$ cat src/rtl/register_file_mp.sv
// Multi-port register file for wide-issue Mini-MIPS decode/writeback.
// Per-byte write priority (highest port wins), optional write forwarding, sequenced array clear.
module register_file_mp #(
    parameter  int COUNT       = 32,
    parameter  int BUS_WIDTH   = 32,
    parameter  int READ_PORTS  = 2,
    parameter  int WRITE_PORTS = 2,
    parameter  int BYPASS      = 0,
    localparam int ADDR_WIDTH  = $clog2(COUNT),
    localparam int BYTES       = BUS_WIDTH / 8
) (
    input  logic                              clk,
    input  logic                              rst_n,
    input  logic                              clear_req,
    input  logic [READ_PORTS*ADDR_WIDTH-1:0]  read_addr,
    output logic [READ_PORTS*BUS_WIDTH-1:0]   data_out,
    input  logic [WRITE_PORTS-1:0]            wr_en,
    input  logic [WRITE_PORTS*ADDR_WIDTH-1:0] write_addr,
    input  logic [WRITE_PORTS*BUS_WIDTH-1:0]  data_in,
    input  logic [WRITE_PORTS*BYTES-1:0]      byte_en,
    output logic                              ready
);

    typedef enum logic {
        CLEAR = 1'b0,
        READY = 1'b1
    } state_t;

    localparam logic [ADDR_WIDTH-1:0] FIRST_IDX = ADDR_WIDTH'(1);
    localparam logic [ADDR_WIDTH-1:0] LAST_IDX  = ADDR_WIDTH'(COUNT - 1);

    state_t                  state;
    state_t                  state_next;
    logic [ADDR_WIDTH-1:0]   clr_idx;
    logic [ADDR_WIDTH-1:0]   clr_idx_next;

    logic [BUS_WIDTH-1:0]    regs   [COUNT];
    logic [BUS_WIDTH-1:0]    merged [COUNT];
    logic [READ_PORTS-1:0]   rd_in_range;

    always_ff @(posedge clk) begin
        if (!rst_n) begin
            state   <= CLEAR;
            clr_idx <= FIRST_IDX;
        end else begin
            state   <= state_next;
            clr_idx <= clr_idx_next;
        end
    end

    always_comb begin
        state_next   = state;
        clr_idx_next = clr_idx;
        case (state)
            CLEAR: begin
                clr_idx_next = clr_idx + 1'b1;
                if (clr_idx == LAST_IDX) begin
                    state_next = READY;
                end
            end
            READY: begin
                if (clear_req) begin
                    state_next   = CLEAR;
                    clr_idx_next = FIRST_IDX;
                end
            end
            default: begin
                state_next   = CLEAR;
                clr_idx_next = FIRST_IDX;
            end
        endcase
    end

    assign ready = (state == READY);

    // Value each register holds after this edge; later ports override earlier ones per byte.
    always_comb begin
        for (int unsigned r = 0; r < COUNT; r++) begin
            merged[r] = regs[r];
            if (r == 0) begin
                merged[r] = '0;
            end else begin
                for (int unsigned p = 0; p < WRITE_PORTS; p++) begin
                    for (int unsigned b = 0; b < BYTES; b++) begin
                        if (wr_en[p] && byte_en[p*BYTES + b] &&
                            write_addr[p*ADDR_WIDTH +: ADDR_WIDTH] == ADDR_WIDTH'(r)) begin
                            merged[r][8*b +: 8] = data_in[p*BUS_WIDTH + 8*b +: 8];
                        end
                    end
                end
            end
        end
    end

    always_ff @(posedge clk) begin
        if (rst_n) begin
            if (state == CLEAR) begin
                regs[clr_idx] <= '0;
            end else begin
                for (int unsigned r = 0; r < COUNT; r++) begin
                    regs[r] <= merged[r];
                end
            end
        end
    end

    generate
        if (COUNT == (1 << ADDR_WIDTH)) begin : g_full_range
            assign rd_in_range = '1;
        end else begin : g_partial_range
            for (genvar p = 0; p < READ_PORTS; p++) begin : g_rd_range
                assign rd_in_range[p] =
                    ({1'b0, read_addr[p*ADDR_WIDTH +: ADDR_WIDTH]} < (ADDR_WIDTH + 1)'(COUNT));
            end
        end
    endgenerate

    always_comb begin
        logic [ADDR_WIDTH-1:0] ra;
        data_out = '0;
        ra       = '0;
        for (int unsigned p = 0; p < READ_PORTS; p++) begin
            ra = read_addr[p*ADDR_WIDTH +: ADDR_WIDTH];
            if (state == READY && ra != '0 && rd_in_range[p]) begin
                data_out[p*BUS_WIDTH +: BUS_WIDTH] = (BYPASS != 0) ? merged[ra] : regs[ra];
            end
        end
    end

endmodule

$ cat config.mk
export PLATFORM = asap7
export DESIGN_NAME = register_file_mp
export DESIGN_NICKNAME = d
export VERILOG_FILES = /design/src/rtl/register_file_mp.sv
export SDC_FILE = /design/constraint.sdc
export NUM_CORES = 2
export LEC_CHECK = 0
export BUFFER_PORTS_ARGS = -buffer_cell BUFx2_ASAP7_75t_R
export CELL_PAD_IN_SITES_DETAIL_PLACEMENT = 0
export CELL_PAD_IN_SITES_GLOBAL_PLACEMENT = 1
export CORE_MARGIN = 1.5
export CORE_UTILIZATION = 45
export CORNER = TC
export CTS_CLUSTER_DIAMETER = 5
export DETAILED_ROUTE_END_ITERATION = 12
export PLACE_DENSITY = 0.82
export SETUP_SLACK_MARGIN = 20.0
export SLEW_MARGIN = 20
export SYNTH_ARGS = -nofsm -noshare
export SYNTH_HDL_FRONTEND = slang
export SYNTH_SLANG_ARGS = --single-unit
$ cat constraint.sdc
# times in ps, capacitances in fF
create_clock -name clk -period 340 [get_ports clk]
set_input_delay 68 -clock clk [delete_from_list [all_inputs] [get_ports clk]]
set_output_delay 68 -clock clk [all_outputs]
set_load 5 [all_outputs]
==> flow_metrics.py <==
metrics = {
    "clock_network": {
        "cts-root-to-sink-buffers": 3,
        "cts.sinks": 998,
        "cts_tree": "built",
        "cts_buffers": 154,
        "htreeDepth": 4,
        "cts_root_buffer": "BUFx16f_ASAP7_75t_R",
        "cts.reportedPaths.clkPinSlew_ps": 13,
        "clkLatencyLatePin_ps": 116,
    },
    "sta": {
        "max_slew_margin_pct": 47.2,
        "fin_hold_ws_ps": 17.9,
        "setup_tns_ps": -6943,
        "finalSetupViolCount": 76,
        "worst_pin_slew_ps": 169,
        "grt_setup_unrepaired": "yes",
        "skew_ps": 12.1,
        "final_hold_viol_count": 0,
        "layout_worst_path_cycle_share_pct": 139,
        "drv_slew": 0,
        "finalWorstPathRequiredPeriod_ps": 473,
        "layout_setup_ws_ps": -133,
        "maximum_clock_frequency_mhz": 2110,
    },
    "critical_path": {
        "cp_data_arrival_time_ps": 405,
        "timing.critical_path.from_type": "flip-flop",
        "cp.required_ps": 272,
        "timing.reg2reg.worst_path_depth": 11,
        "critical_path.max_fanout": 2,
        "setup.worst_path.end_class": "primary output",
        "rrSetupSlack_ps": -5,
        "crit_path_category": "reg2out",
    },
    "yosys": {
        "synth_sequential_area_ratio_pct": 26.0,
        "yosysUniqueCellTypes": 39,
        "share_of_yosys_cell_area_claimed_by_the_top_area_cell_type_pct": 26.0,
        "netlist_instances": 9951,
        "synth_nets": 10000,
        "synth-main-ff-cell": "DFFHQNx1_ASAP7_75t_R",
        "synthArstFlopShare_pct": 0,
        "synthesis.yosys.warnings": 1,
        "yosys.area.top_type": "DFFHQNx1_ASAP7_75t_R",
        "syn_area_mm2": 0.00112,
        "synth.area.top_cells": "DFFHQNx1_ASAP7_75t_R, AO21x1_ASAP7_75t_R, OAI21x1_ASAP7_75t_R",
        "ys_ff_latch": 998,
        "avgSynthCellArea_um2": 0.112,
    },
    "final_layout": {
        "finish.net_count": 10700,
        "areaGrowthSynthToFinish_pct": 18.4,
        "nFillCells": 12000,
        "drive_gt1_share_pct": 35.9,
        "finalCoreUtilization_pct": 53.5,
        "num_antenna_cells": 0,
    },
    "route": {
        "detail_route.drc_violations": 0,
        "postRouteAntennaNets": 0,
        "viasPerCell": 9.60,
        "highest_metal_layer_with_signal_wires": "M7",
        "m4RoutedLength_mm": 8.97,
        "vias": 108000,
        "m3RoutedLength_mm": 20.4,
        "wl_mm": 44.4,
        "drt-initial-drc-count": 3011,
        "number_of_search_and_repair_iterations_in_the_first_detailed_routing_pass": 5,
        "wl_m2_mm": 12.4,
        "post_drt_wl_per_cell_um": 3.96,
    },
    "floorplan": {
        "core-area_mm2": 0.00248,
        "floorplan.rows": 184,
        "floorplan.die.height_um": 52.9,
        "die_width_um": 52.9,
        "ios": 162,
        "start_util_pct": 45.2,
        "die_area_mm2": 0.00280,
    },
    "pwr": {
        "pwr_density_cell_mw_per_mm2": 10600,
        "total_leakage_power_nw": 1490,
        "ir_worst_vdd_mv": 7.17,
        "p_total_mw": 14.0,
    },
    "placed_design": {
        "place_hpwl_mm": 32.5,
        "gp_congestion": 0.676,
        "port-buffer-count": 161,
    },
    "global_routing": {
        "track_usage_pct": 18.0,
        "grt_max_degree": 45,
        "first_pass_grt_wire_length_mm": 60.1,
        "global_route.overflow_total": 0,
        "number_of_global_route_vias_before_repair": 90200,
    },
    "min_path": {
        "worstHoldPathType": "in2reg",
        "timing.hold.worst_path_depth": 4,
    },
    "flow_run": {
        "maxCapViolCount": 0,
    },
    "status": {
        "run_status": "finished, violations left",
        "failed_checks": "setup timing",
    },
}
-- layer usage --
layer	GRT usage, %	vias up
M2	37.4	57500
M1	-	36400
M5	6.34	98
M7	0.122	-
M3	35.3	11900
M4	9.21	1714
M6	0.00442	13
-- final cells by class --
type / count / area (um^2) / area share, %
Clock inverter: 58 / 8.97 / 0.677
Timing Repair Buffer: 1490 / 166 / 12.5
Inverter: 603 / 27.2 / 2.05
Multi-Input combinational cell: 7380 / 732 / 55.3
Sequential cell: 998 / 291 / 22.0
Timing Repair inverter: 2 / 0.204 / 0.0154
Tap cell: 461 / 13.4 / 1.01
Clock buffer: 226 / 85.9 / 6.48
-- worst max-delay path, stage by stage, from the launching register on --
cell and delay, ps:
DFFHQNx1_ASAP7_75t_R 64, NAND2x2_ASAP7_75t_R 12, OA211x2_ASAP7_75t_R 36, AO21x1_ASAP7_75t_R 23, OR4x1_ASAP7_75t_R 42, AO21x1_ASAP7_75t_R 33, OA211x2_ASAP7_75t_R 50, BUFx6f_ASAP7_75t_R 25
-- final timing paths --
check | to | start
worst max-delay path | data_out[52] | regs[25][20]
worst min-delay path | regs[20][2] | data_in[2]
worst max register to register | regs[26][19] | ready
worst min register to register | regs[16][3] | regs[16][3]
-- cell usage after synthesis (99+ instances only) --
cell / count
BUFx3_ASAP7_75t_R: 99
AND3x1_ASAP7_75t_R: 755
AND2x2_ASAP7_75t_R: 916
OR2x2_ASAP7_75t_R: 159
OR3x1_ASAP7_75t_R: 723
OA211x2_ASAP7_75t_R: 577
OA21x2_ASAP7_75t_R: 251
BUFx2_ASAP7_75t_R: 853
AO21x1_ASAP7_75t_R: 1233
OAI21x1_ASAP7_75t_R: 693
INVx1_ASAP7_75t_R: 598
NOR2x1_ASAP7_75t_R: 163
NAND2x1_ASAP7_75t_R: 785
AOI21x1_ASAP7_75t_R: 596
DFFHQNx1_ASAP7_75t_R: 998
-- what timing repair did --
| action | CTS | global route |
|---|---|---|
| endpoints found under the setup margin | 227 | 640 |
| cloned | 3 | 18 |
| gates resized for setup | 267 | 118 |
| endpoints found under the hold margin | 103 | 0 |
| hold buffers | 50 | 0 |
| setup buffers | 58 | 52 |
| pin swaps | 205 | 176 |
-- power breakdown --
group	total, mW	switching (mW)	internal [mW]	leakage [nW]
sequential	3.99	0.178	3.82	216
clock	7.88	2.10	5.78	147
combinational	2.11	1.15	0.965	1130
-- cells in the final DEF, fill, tap and decap left out, types with 24 or more instances in the layout --
| cell type | n |
|---|---|
| AND2x2_ASAP7_75t_R | 903 |
| AND3x1_ASAP7_75t_R | 750 |
| AO21x1_ASAP7_75t_R | 1214 |
| AO21x2_ASAP7_75t_R | 62 |
| AO221x1_ASAP7_75t_R | 32 |
| AO32x1_ASAP7_75t_R | 64 |
| AO32x2_ASAP7_75t_R | 24 |
| AOI211x1_ASAP7_75t_R | 28 |
| AOI21x1_ASAP7_75t_R | 596 |
| AOI221x1_ASAP7_75t_R | 44 |
| AOI22x1_ASAP7_75t_R | 69 |
| BUFx10_ASAP7_75t_R | 24 |
| BUFx12f_ASAP7_75t_R | 35 |
| BUFx2_ASAP7_75t_R | 154 |
| BUFx24_ASAP7_75t_R | 185 |
| BUFx3_ASAP7_75t_R | 790 |
| BUFx6f_ASAP7_75t_R | 498 |
| DFFHQNx1_ASAP7_75t_R | 997 |
| INVx1_ASAP7_75t_R | 574 |
| NAND2x1_ASAP7_75t_R | 764 |
| NOR2x1_ASAP7_75t_R | 158 |
| NOR3x1_ASAP7_75t_R | 32 |
| OA211x2_ASAP7_75t_R | 577 |
| OA21x2_ASAP7_75t_R | 251 |
| OAI21x1_ASAP7_75t_R | 693 |
| OR2x2_ASAP7_75t_R | 159 |
| OR3x1_ASAP7_75t_R | 723 |
| OR4x1_ASAP7_75t_R | 94 |
| OR5x1_ASAP7_75t_R | 24 |
-- metrics by stage --
stage / area [um^2] / setup slack (ps) / cells
after CTS: 1310 / -148 / 11100
after global placement: 1200 / -139 / 10800
after floorplan: 1130 / -10.0 / 9951
after detailed placement: 1200 / -137 / 10800
after global routing: 1320 / -140 / 11200
final: 1320 / -133 / 11200
-- logic make-up after synthesis --
family	Yosys count	share of synthesized area, %
simple gates	3691	29.3
buf+inv	1573	8.90
flops	998	26.0
compound gates	3689	35.8
-- state kept, by name (all words and copies together), names as in the netlist --
register,count
regs,992
ready,1
clr_idx,5
Note: power is estimated with default switching activity, not from simulation.
